**config.mk**
```make
export PLATFORM = ihp-sg13g2
export DESIGN_NAME = button_debouncer
export DESIGN_NICKNAME = d
export VERILOG_FILES = /design/src/rtl/button_debouncer.sv
export SDC_FILE = /design/constraint.sdc
export NUM_CORES = 1
export LEC_CHECK = 0
export BUFFER_PORTS_ARGS = -buffer_cell sg13g2_buf_4
export CORE_MARGIN = 20
export CORE_UTILIZATION = 30
export DETAILED_ROUTE_END_ITERATION = 12
export PLACE_DENSITY = 0.55
export SYNTH_ARGS = -nofsm -noshare
export SYNTH_HDL_FRONTEND = slang
export SYNTH_SLANG_ARGS = --single-unit
```
**constraint.sdc**
```tcl
create_clock -name clk_i -period 3.5 [get_ports clk_i]
set_input_delay 0.7 -clock clk_i [delete_from_list [all_inputs] [get_ports clk_i]]
set_output_delay 0.7 -clock clk_i [all_outputs]
set_load 0.01 [all_outputs]
```
**src/rtl/button_debouncer.sv**
```systemverilog
// Per-channel push-button conditioner: synchroniser, bounce filter, debounced level
// and single-cycle press/release pulses.
module button_debouncer #(
  parameter int NUM_BUTTONS     = 4,
  parameter int DEBOUNCE_CYCLES = 1_000_000,
  parameter int SYNC_STAGES     = 2
) (
  input  logic                   clk_i,
  input  logic                   rst_i,
  input  logic [NUM_BUTTONS-1:0] buttons_i,
  output logic [NUM_BUTTONS-1:0] buttons_o,
  output logic [NUM_BUTTONS-1:0] pressed_o,
  output logic [NUM_BUTTONS-1:0] released_o
);

  localparam int CW = (DEBOUNCE_CYCLES < 1) ? 1 : $clog2(DEBOUNCE_CYCLES + 1);
  localparam logic [CW-1:0] LAST_COUNT = CW'(DEBOUNCE_CYCLES - 1);
  localparam logic [CW-1:0] ONE        = CW'(1);

  if (DEBOUNCE_CYCLES < 1) begin : g_bad_debounce
    $error("button_debouncer: DEBOUNCE_CYCLES must be >= 1");
  end
  if (SYNC_STAGES < 2) begin : g_bad_sync
    $error("button_debouncer: SYNC_STAGES must be >= 2");
  end

  for (genvar gi = 0; gi < NUM_BUTTONS; gi++) begin : g_chan
    logic [SYNC_STAGES-1:0] sync_reg;
    logic [CW-1:0]          count_reg;
    logic                   level_reg;
    logic                   pressed_reg;
    logic                   released_reg;
    logic                   sync;

    assign sync = sync_reg[SYNC_STAGES-1];

    always_ff @(posedge clk_i or posedge rst_i) begin
      if (rst_i) begin
        sync_reg <= '0;
      end else begin
        sync_reg <= {sync_reg[SYNC_STAGES-2:0], buttons_i[gi]};
      end
    end

    // The counter only runs while the synchronised pin disagrees with the
    // accepted level; any agreeing cycle throws away the partial count.
    always_ff @(posedge clk_i or posedge rst_i) begin
      if (rst_i) begin
        count_reg    <= '0;
        level_reg    <= 1'b0;
        pressed_reg  <= 1'b0;
        released_reg <= 1'b0;
      end else begin
        pressed_reg  <= 1'b0;
        released_reg <= 1'b0;
        if (sync == level_reg) begin
          count_reg <= '0;
        end else if (count_reg == LAST_COUNT) begin
          count_reg    <= '0;
          level_reg    <= sync;
          pressed_reg  <= sync;
          released_reg <= ~sync;
        end else begin
          count_reg <= count_reg + ONE;
        end
      end
    end

    assign buttons_o[gi]  = level_reg;
    assign pressed_o[gi]  = pressed_reg;
    assign released_o[gi] = released_reg;
  end

endmodule

```
==> qor.csv, run 1 <==
stage,metric,value,unit
synthesis,avgSynthCellArea,18.7,µm²
run_status,run_status,"complete, but fails checks",
synthesis,ys_seq_area_share,58.1,%
critical_path,end_kind,register,
drt,postRouteAntennaNets,0,
synthesis,synth_top_area_share,58.1,%
die,well_tap_count,0,
drt,dr.max_layer_used,Metal4,
synthesis,netlist_top_cells_count,"100 x dfrbpq_1, 82 x nor2_1, 47 x xor2_1",
critical_path,cp-startpoint,g_chan[1].count_reg[0],
clocking,clkLatencyLatePin,0.30,ns
critical_path,cp_data_required_time,3.67,ns
sta,drv_fanout,1,
die,fp.coreArea,27200,µm²
clocking,cts_hold_buf,0,
critical_path,rr_endpoint,g_chan[1].count_reg[19],
power,p_leak,1170,nW
finish,drive_gt1_share,8.26,%
finish,largest_register_ff_count,80,
global_routing,grt_max_degree,17,
die,dieArea,43100,µm²
critical_path,cp-endpoint,g_chan[1].count_reg[19],
synthesis,yosys_warnings,1,
flow_run,drv_cap,0,
critical_path,cp.arrival,1.73,ns
finish,antenna_cells,0,
synthesis,synth-main-ff-cell,dfrbpq_1,
run_status,failed_checks,fanout limit,
sta,rsz0062_at_grt,false,
place,io_buffers,17,
finish,ff_latch_area,4900,µm²
synthesis,synth_area_leaders,"dfrbpq_1 58%, xor2_1 8.1%, nor2_1 7.1%",
critical_path,path_class,reg -> reg,
drt,wl_metal2,6570,µm
sta,setup_viol_count_final,0,
sta,whs,0.191,ns
finish,fill_cells,1722,
place,hpwl,8210,µm
synthesis,synth_most_common_cell,dfrbpq_1,
synthesis,ys_seq_elements,100,
sta,worstMarginPinSlew,0.415,ns
drt,wire_per_inst,23.1,µm
critical_path,crit-reg2reg-launch,g_chan[1].count_reg[0],
synthesis,ys_types,25,
global_routing,grt_pass1_vias,3098,
die,initial_core_util,31.0,%
finish,nets,480,
drt,dr_wl_metal4,56,µm
drt,viasPerCell,6.02,
synthesis,mappedNetlistNets,458,
critical_path,reg2reg_setup_slack,1.94,ns
clocking,cts_root_buf,buf_8,
hold_path,hold_path_class,reg -> reg,
global_routing,grt_pass1_wl,18500,µm
critical_path,crit_fanout,7,
finish,multi_input_area,3120,µm²
global_routing,antenna_found_initial,0,
clocking,cts.htree.levels,4,
drt,via_count,2916,
die,io_pins,18,
clocking,cts_buffer_depth,2,
drt,drt-total-wl,11200,µm
finish,area_growth,10.8,%
sta,hold_viol,0,
clocking,cts_tree,done,
hold_path,hp-start,g_chan[1].sync_reg[0],
critical_path,r2r_cells,5,
die,rows,43,
sta,fin_crit,1.56,ns
drt,drc,0,
die,die_height,208,µm
global_routing,grtUsageTotal,3.71,%
sta,fin_skew,0.00820,ns
sta,finalSetupTns,0,ns
sta,slew_violations,0,
global_routing,overflow,0,
sta,maxClockFrequency,643,MHz
clocking,cts_resized,0,
drt,drtIter0Drc,150,
sta,period_share,44.4,%
sta,slew_headroom,83.4,%
synthesis,syn-cell-area,8440,µm²
drt,drt-pass1-iter-count,4,
clocking,cts_sinks,100,
power,p_per_area,282,nW/µm²
clocking,path_clk_slew,0.03,ns
clocking,cts_buffers,17,
power,vdd_drop_max,5060,µV
synthesis,synth_top_area_cell,dfrbpq_1,
critical_path,startpoint_type,register,
clocking,cts_setup_buffers,0,
drt,metal3WireLength,4560,µm
die,dieWidth,208,µm
place,gp_congestion,0.458,
synthesis,synthCells,452,
## through the flow
| stage | cell area, µm² | util, % | total power [mW] | worst slack, ns | cells |
|---|---|---|---|---|---|
| 2_1_floorplan | 8440 | - | 1.62 | 0.870 | 452 |
| 3_3_place_gp | 8530 | 31.3 | 1.62 | 1.68 | 455 |
| 3_5_place_dp | 8530 | 31.3 | 1.63 | 1.65 | 455 |
| 4_1_cts | 9350 | 34.3 | 2.66 | 1.93 | 484 |
| 5_1_grt | 9350 | 34.3 | 2.70 | 1.69 | 484 |
| 6_report | 9350 | 34.3 | 2.64 | 1.94 | 484 |
## cells in the final DEF, fill, tap and decap left out, types with 2 or more instances in the layout
cell / netlist / routed
buf_1: 23 / 22
and2_1: 6 / 6
nand3b_1: 3 / 3
nor2_1: 82 / 82
o21ai_1: 4 / 4
nor3_1: 11 / 11
nand4_1: 20 / 20
buf_16: 0 / 16
nand3_1: 23 / 23
and3_1: 5 / 5
dfrbpq_1: 100 / 100
nand2_1: 29 / 29
buf_4: 2 / 17
and4_1: 10 / 10
nor4_1: 11 / 11
nor4_2: 3 / 3
xor2_1: 47 / 47
nor2_2: 2 / 2
nand2b_1: 5 / 5
xnor2_1: 33 / 33
inv_1: 19 / 31
## power by group
group,switching (mW),internal [mW]
registers,0.00875,1.56
logic,0.0283,0.0134
clock network,0.332,0.694
## cell families after synthesis
| kind of cell | count (synthesis) | share of synthesized area (%) |
|---|---|---|
| compound gates | 4 | 0.430 |
| xor+xnor | 80 | 13.8 |
| buf+inv | 55 | 4.90 |
| flops | 100 | 58.1 |
| simple gates | 213 | 22.8 |
## per-layer routing
metal / vias to the layer above / GRT usage, %
Metal5: - / 0
Metal4: 0 / 0.0312
Metal3: 13 / 5.64
Metal2: 1305 / 9.59
Metal1: 1598 / -
## worst max-delay path, stage by stage, from the launching register on
cell and delay [ns]:
dfrbpq_1 0.22, nand4_1 0.31, nor3_1 0.28, nand4_1 0.31, nand2b_1 0.23, nor2_1 0.08
## how the worst min path moves through the flow
| stage | slack (ns) | end | depth (start not counted) |
|---|---|---|---|
| floorplan | 0.18 | g_chan[0].sync_reg[1] | 0 |
| detailed placement | 0.18 | g_chan[1].sync_reg[1] | 0 |
| finish | 0.19 | g_chan[1].sync_reg[1] | 0 |
| CTS | 0.19 | g_chan[1].sync_reg[1] | 0 |
| global placement | 0.18 | g_chan[3].sync_reg[1] | 0 |
| global route | 0.19 | g_chan[1].sync_reg[1] | 0 |
## final cells by class
cell class | count | share of cell area [%]
inverters | 19 | 1.11
multi-input cells | 297 | 33.4
flip-flops and latches | 100 | 52.4
repair buffers | 39 | 4.35
clock inverters | 12 | 0.699
clock buffers | 17 | 8.02
(Power assumes the default switching activity.)
==> run 2: changes to the inputs <==
PLACE_DENSITY = 0.56   (was 0.55)
clock period = 1.4 ns   (was 3.5 ns; I/O delays follow)
==> run 2 against run 1 <==
Effect of this change: clock skew grew 0.00056 ns; clock power grew to 2.5 times the previous value; combinational power grew to 2.6 times the previous value; sequential share of layout area shrank 0.68 points; first-iteration DRC count shrank 20%; wire length grew 1.1%; global-route usage grew 0.14 points; the flow still finishes with violations (fanout limit); non-clock buffer count grew 16; final area grew 1.3%; critical path type unchanged.
==> qor.csv, run 2 (synthesis results as in run 1) <==
stage,metric,value,unit,change
sta,fin_crit,1.28,ns,was 1.56 ns
clocking,clkLatencyLatePin,0.30,ns,about the same
finish,fill_cells,1715,,was 1722
hold_path,hp-start,buttons_i[1],,was g_chan[1].sync_reg[0]
clocking,cts_root_buf,buf_8,,unchanged
clocking,cts_hold_buf,0,,unchanged
critical_path,startpoint_type,register,,unchanged
finish,antenna_cells,0,,unchanged
sta,slew_headroom,86.9,%,was 83.4%
flow_run,drv_cap,0,,unchanged
power,vdd_drop_max,7690,µV,was 5060 µV
place,gp_congestion,0.464,,was 0.458
critical_path,path_common_cell,and4_1,,was nand4_1
critical_path,crit_slowest_cell,and4_1,,was nand4_1
critical_path,slowest_delay,0.28,ns,was 0.31 ns
clocking,cts_resized,0,,unchanged
critical_path,cp-startpoint,g_chan[0].count_reg[0],,was g_chan[1].count_reg[0]
global_routing,overflow,0,,unchanged
global_routing,grt_pass1_vias,3197,,was 3098
sta,slew_violations,0,,unchanged
die,rows,43,,unchanged
sta,maxClockFrequency,783,MHz,was 643 MHz
die,well_tap_count,0,,unchanged
drt,viasPerCell,5.95,,was 6.02
power,p_leak,1160,nW,was 1170 nW
clocking,cts_buffers,17,,unchanged
finish,mostFrequentLayoutCells,"100 x dfrbpq_1, 82 x nor2_1, 47 x xor2_1, 35 x buf_1, 33 x xnor2_1",,"was 100 x dfrbpq_1, 82 x nor2_1, 47 x xor2_1, 33 x xnor2_1, 31 x inv_1"
die,io_pins,18,,unchanged
critical_path,critical_path.top_delay_family,simple AND/OR/NAND/NOR gates,,unchanged
die,initial_core_util,31.0,%,unchanged
place,io_buffers,17,,unchanged
die,fp.coreArea,27200,µm²,unchanged
critical_path,crit_fanout,8,,was 7
sta,finalSetupTns,0,ns,unchanged
critical_path,rr_endpoint,g_chan[0].count_reg[12],,was g_chan[1].count_reg[19]
global_routing,grt_pass1_wl,19000,µm,was 18500 µm
finish,area_growth,12.3,%,was 10.8%
global_routing,antenna_found_initial,0,,unchanged
critical_path,path_cells,and4_1 -> and4_1 -> buf_1 -> nand3_1 -> xor2_1 -> nor2_1,,was nand4_1 -> nor3_1 -> nand4_1 -> nand2b_1 -> nor2_1
drt,drt-total-wl,11300,µm,was 11200 µm
critical_path,reg2reg_setup_slack,0.12,ns,was 1.94 ns
critical_path,path_class,reg -> reg,,unchanged
finish,largest_register_ff_count,80,,unchanged
drt,drtIter0Drc,120,,was 150
clocking,cts_setup_buffers,0,,unchanged
hold_path,holdPathEnd,g_chan[1].sync_reg[0],,was g_chan[1].sync_reg[1]
critical_path,cp.depth,6,,was 5
die,dieArea,43100,µm²,unchanged
finish,layout_commonest_cell,dfrbpq_1,,unchanged
sta,setup_viol_count_final,0,,unchanged
run_status,run_status,"complete, but fails checks",,unchanged
sta,period_share,91.3,%,was 44.4%
drt,drc,0,,unchanged
critical_path,r2r_cells,6,,was 5
clocking,cts_tree,done,,unchanged
sta,worstMarginPinSlew,0.327,ns,was 0.415 ns
critical_path,crit_buf_inv,1,,was 0
place,hpwl,8460,µm,was 8210 µm
run_status,failed_checks,fanout limit,,unchanged
sta,rsz0062_at_grt,false,,unchanged
critical_path,cp.arrival,1.45,ns,was 1.73 ns
finish,nets,496,,was 480
critical_path,cp_data_required_time,1.58,ns,was 3.67 ns
clocking,cts_sinks,100,,unchanged
critical_path,end_kind,register,,unchanged
sta,whs,0.0676,ns,was 0.191 ns
hold_path,hold_path_class,in -> reg,,was reg -> reg
drt,via_count,2976,,was 2916
clocking,path_clk_slew,0.03,ns,about the same
finish,drive_gt1_share,8.80,%,was 8.26%
global_routing,grt_max_degree,17,,unchanged
power,p_per_area,699,nW/µm²,was 282 nW/µm²
sta,hold_viol,0,,unchanged
sta,drv_fanout,1,,unchanged
finish,ff_latch_area,4900,µm²,unchanged
die,dieWidth,208,µm,unchanged
drt,postRouteAntennaNets,0,,unchanged
drt,wire_per_inst,22.6,µm,was 23.1 µm
critical_path,crit-reg2reg-launch,g_chan[0].count_reg[0],,was g_chan[1].count_reg[0]
global_routing,grtUsageTotal,3.85,%,was 3.71%
drt,drt-pass1-iter-count,4,,unchanged
clocking,cts.htree.levels,4,,unchanged
finish,multi_input_area,3120,µm²,unchanged
sta,fin_skew,0.00876,ns,was 0.00820 ns
die,die_height,208,µm,unchanged
hold_path,whs_path_depth,1,,was 0
clocking,cts_buffer_depth,2,,unchanged
[run 2: worst register-to-register path: stages (launching register included)]
cell and delay (ns):
dfrbpq_1 0.22, and4_1 0.24, and4_1 0.28, buf_1 0.13
nand3_1 0.11, xor2_1 0.12, nor2_1 0.05
[run 2: final cells by class]
class	instances	area share, %
Sequential cell	100	51.7
Multi-Input combinational cell	297	33.0
Clock buffer	17	7.91
Timing Repair Buffer	55	5.58
Inverter	19	1.11
Clock inverter	12	0.690
[run 2: report_power, final]
part | switching [mW] | total [mW] | internal [mW]
clock network | 0.847 | 2.58 | 1.74
registers | 0.0222 | 3.92 | 3.90
logic | 0.0726 | 0.110 | 0.0373
total | 0.941 | 6.62 | 5.67
[run 2: worst max-delay path by stage]
stage | to | slack [ns]
5_1_grt | g_chan[0].count_reg[12] | 0.02
6_report | g_chan[0].count_reg[12] | 0.12
4_1_cts | g_chan[0].count_reg[12] | 0.12
3_5_place_dp | g_chan[0].count_reg[12] | 0.13
2_1_floorplan | g_chan[0].count_reg[0] | 0.04
3_3_place_gp | g_chan[0].count_reg[12] | 0.17
[run 2: metal layers]
layer | GRT usage [%] | up-vias | wire, µm
Metal1 | - | 1644 | -
Metal2 | 9.45 | 1310 | 6340
Metal3 | 6.27 | 22 | 4890
Metal4 | 0 | 0 | 80
Metal5 | 0 | - | 0
[run 2: metrics by stage]
step / worst slack [ns] / instance area (µm²) / utilization (%) / cells / power, mW
after floorplan: 0.0378 / 8440 / - / 452 / 4.03
after global placement: 0.168 / 8650 / 31.8 / 471 / 4.06
after detailed placement: 0.131 / 8650 / 31.8 / 471 / 4.07
after CTS: 0.124 / 9470 / 34.8 / 500 / 6.67
after global routing: 0.0219 / 9470 / 34.8 / 500 / 6.81
final: 0.123 / 9470 / 34.8 / 500 / 6.62
==> run 3: changes to the inputs <==
CORE_UTILIZATION = 45   (was 30)
HOLD_SLACK_MARGIN = 0.03   (was unset)
PLACE_DENSITY = 0.75   (was 0.56)
RECOVER_POWER = 100   (was unset)
==> run 3 against run 2 <==
Effect of this change: the run still ends with fanout limit unresolved; wire length decreased by 3.2%; critical path depth unchanged; die area shrank 27%; sequential power about the same; sequential share of layout area grew 1.9 points; maximum frequency fell by 0.77%; setup slack got worse by 0.0099 ns; first-iteration DRC count is 38% lower; clock skew fell by 0.0052 ns; combinational power is essentially flat; count of clock-buffer cells in the layout unchanged; critical path type unchanged; highest routed layer unchanged.
==> qor.csv, run 3 (synthesis results as in run 1) <==
stage,metric,value,unit,change
run_status,run_status,"complete, but fails checks",,unchanged
run_status,failed_checks,fanout limit,,unchanged
clocking,clkLatencyLatePin,0.33,ns,was 0.30 ns
place,gp_congestion,0.481,,was 0.464
sta,rsz0062_at_grt,true,,was false
finish,area_growth,8.28,%,was 12.3%
die,die_height,177,µm,was 208 µm
clocking,cts_buffer_depth,2,,unchanged
critical_path,startpoint_type,register,,unchanged
sta,hold_viol,0,,unchanged
sta,fin_skew,0.00355,ns,was 0.00876 ns
finish,utilization,50.6,%,was 34.8%
place,dp.cells,471,,unchanged
place,io_buffers,17,,unchanged
sta,maxClockFrequency,777,MHz,was 783 MHz
finish,final_cell_area,9130,µm²,was 9470 µm²
place,hpwl,7930,µm,was 8460 µm
clocking,cts_resized,0,,unchanged
die,well_tap_count,0,,unchanged
power,vdd_drop_max,6010,µV,was 7690 µV
global_routing,antenna_found_initial,0,,unchanged
die,rows,35,,was 43
power,p_leak,605,nW,was 1160 nW
global_routing,overflow,0,,unchanged
clocking,path_clk_slew,0.04,ns,was 0.03 ns
global_routing,grt_max_degree,17,,unchanged
die,io_pins,18,,unchanged
hold_path,hold_path_class,reg -> reg,,was in -> reg
clocking,cts_sinks,100,,unchanged
sta,period_share,92.0,%,was 91.3%
sta,worst_slack,0.113,ns,was 0.123 ns
finish,fill_cells,968,,was 1715
die,dieArea,31300,µm²,was 43100 µm²
power,p_per_area,613,nW/µm²,was 699 nW/µm²
drt,via_count,3021,,was 2976
drt,wire_per_inst,21.7,µm,was 22.6 µm
finish,drive_gt1_share,4.76,%,was 8.80%
clocking,cts_tree,done,,unchanged
drt,drtIter0Drc,75,,was 120
critical_path,path_class,reg -> reg,,unchanged
critical_path,cp_data_required_time,1.61,ns,was 1.58 ns
sta,setup_viol_count_final,0,,unchanged
sta,whs,0.197,ns,was 0.0676 ns
finish,nets,500,,was 496
drt,postRouteAntennaNets,0,,unchanged
global_routing,grt_pass1_wl,18500,µm,was 19000 µm
finish,mostFrequentLayoutCells,"100 x dfrbpq_1, 82 x nor2_1, 47 x xor2_1, 43 x buf_1, 33 x xnor2_1",,"was 100 x dfrbpq_1, 82 x nor2_1, 47 x xor2_1, 35 x buf_1, 33 x xnor2_1"
clocking,cts_root_buf,buf_4,,was buf_8
finish,layout_commonest_cell,dfrbpq_1,,unchanged
critical_path,crit_fanout,5,,was 8
die,dieWidth,177,µm,was 208 µm
sta,worstMarginPinSlew,0.324,ns,was 0.327 ns
clocking,cts_buffers,17,,unchanged
global_routing,grtUsageTotal,5.03,%,was 3.85%
sta,fin_crit,1.29,ns,was 1.28 ns
finish,largest_register_ff_count,80,,unchanged
drt,viasPerCell,5.99,,was 5.95
die,initial_core_util,46.8,%,was 31.0%
drt,drt-pass1-iter-count,4,,unchanged
critical_path,cp.arrival,1.50,ns,was 1.45 ns
finish,stdcell_count,504,,was 500
place,dp_slack,0.129,ns,was 0.131 ns
critical_path,end_kind,register,,unchanged
place,place_area,8670,µm²,was 8650 µm²
sta,slew_violations,0,,unchanged
global_routing,grt_pass1_vias,3158,,was 3197
drt,drc,0,,unchanged
flow_run,drv_cap,0,,unchanged
power,p_total,5.60,mW,was 6.62 mW
sta,slew_headroom,87.1,%,was 86.9%
finish,antenna_cells,0,,unchanged
drt,drt-total-wl,11000,µm,was 11300 µm
die,fp.coreArea,18000,µm²,was 27200 µm²
sta,finalSetupTns,0,ns,unchanged
clocking,cts.htree.levels,4,,unchanged
sta,drv_fanout,1,,unchanged
run 3: power by group:
part | switching (mW) | internal, mW | total, mW
clock network | 0.686 | 0.888 | 1.57
logic | 0.0718 | 0.0413 | 0.113
registers | 0.0226 | 3.89 | 3.92
total | 0.780 | 4.82 | 5.60
run 3: path summary, 6_finish.rpt:
kind / from / end / slack (ns) / cells after the start
max reg2reg: g_chan[1].count_reg[0] / g_chan[1].count_reg[10] / 0.11 / 6
min in group asynchronous: rst_i / g_chan[3].count_reg[9] / 0.52 / 3
min reg2reg: g_chan[1].sync_reg[0] / g_chan[1].sync_reg[1] / 0.20 / 0
max: g_chan[1].count_reg[0] / g_chan[1].count_reg[10] / 0.11 / 6
max in group asynchronous: rst_i / g_chan[1].count_reg[14] / 0.46 / 5
min: g_chan[1].sync_reg[0] / g_chan[1].sync_reg[1] / 0.20 / 0
run 3: worst max-delay path, stage by stage, from the launching register on:
cell	delay (ns)
dfrbpq_1	0.23
nand4_1	0.19
buf_1	0.15
nor3_1	0.24
nand3_1	0.17
xor2_1	0.13
nor2_1	0.05
run 3: final cells by class:
type                    count  area [µm²]  area share (%)
clock buffers              17         392            4.29
clock inverters            12        65.3           0.715
inverters                  19         103            1.13
multi-input cells         297        3120            34.2
flip-flops and latches    100        4900            53.6
repair buffers             59         552            6.04
run 3: what timing repair did:
item                                    4_1_cts  5_1_grt
hold endpoints to repair                      4        0
setup buffers                                 0        0
endpoints found under the setup margin        0        1
hold buffers                                  4        0
run 3: per-layer routing:
metal | routed length, µm | track usage (%)
Metal5 | 0 | 0
Metal3 | 4310 | 7.19
Metal2 | 6560 | 13.7
Metal4 | 83 | 0
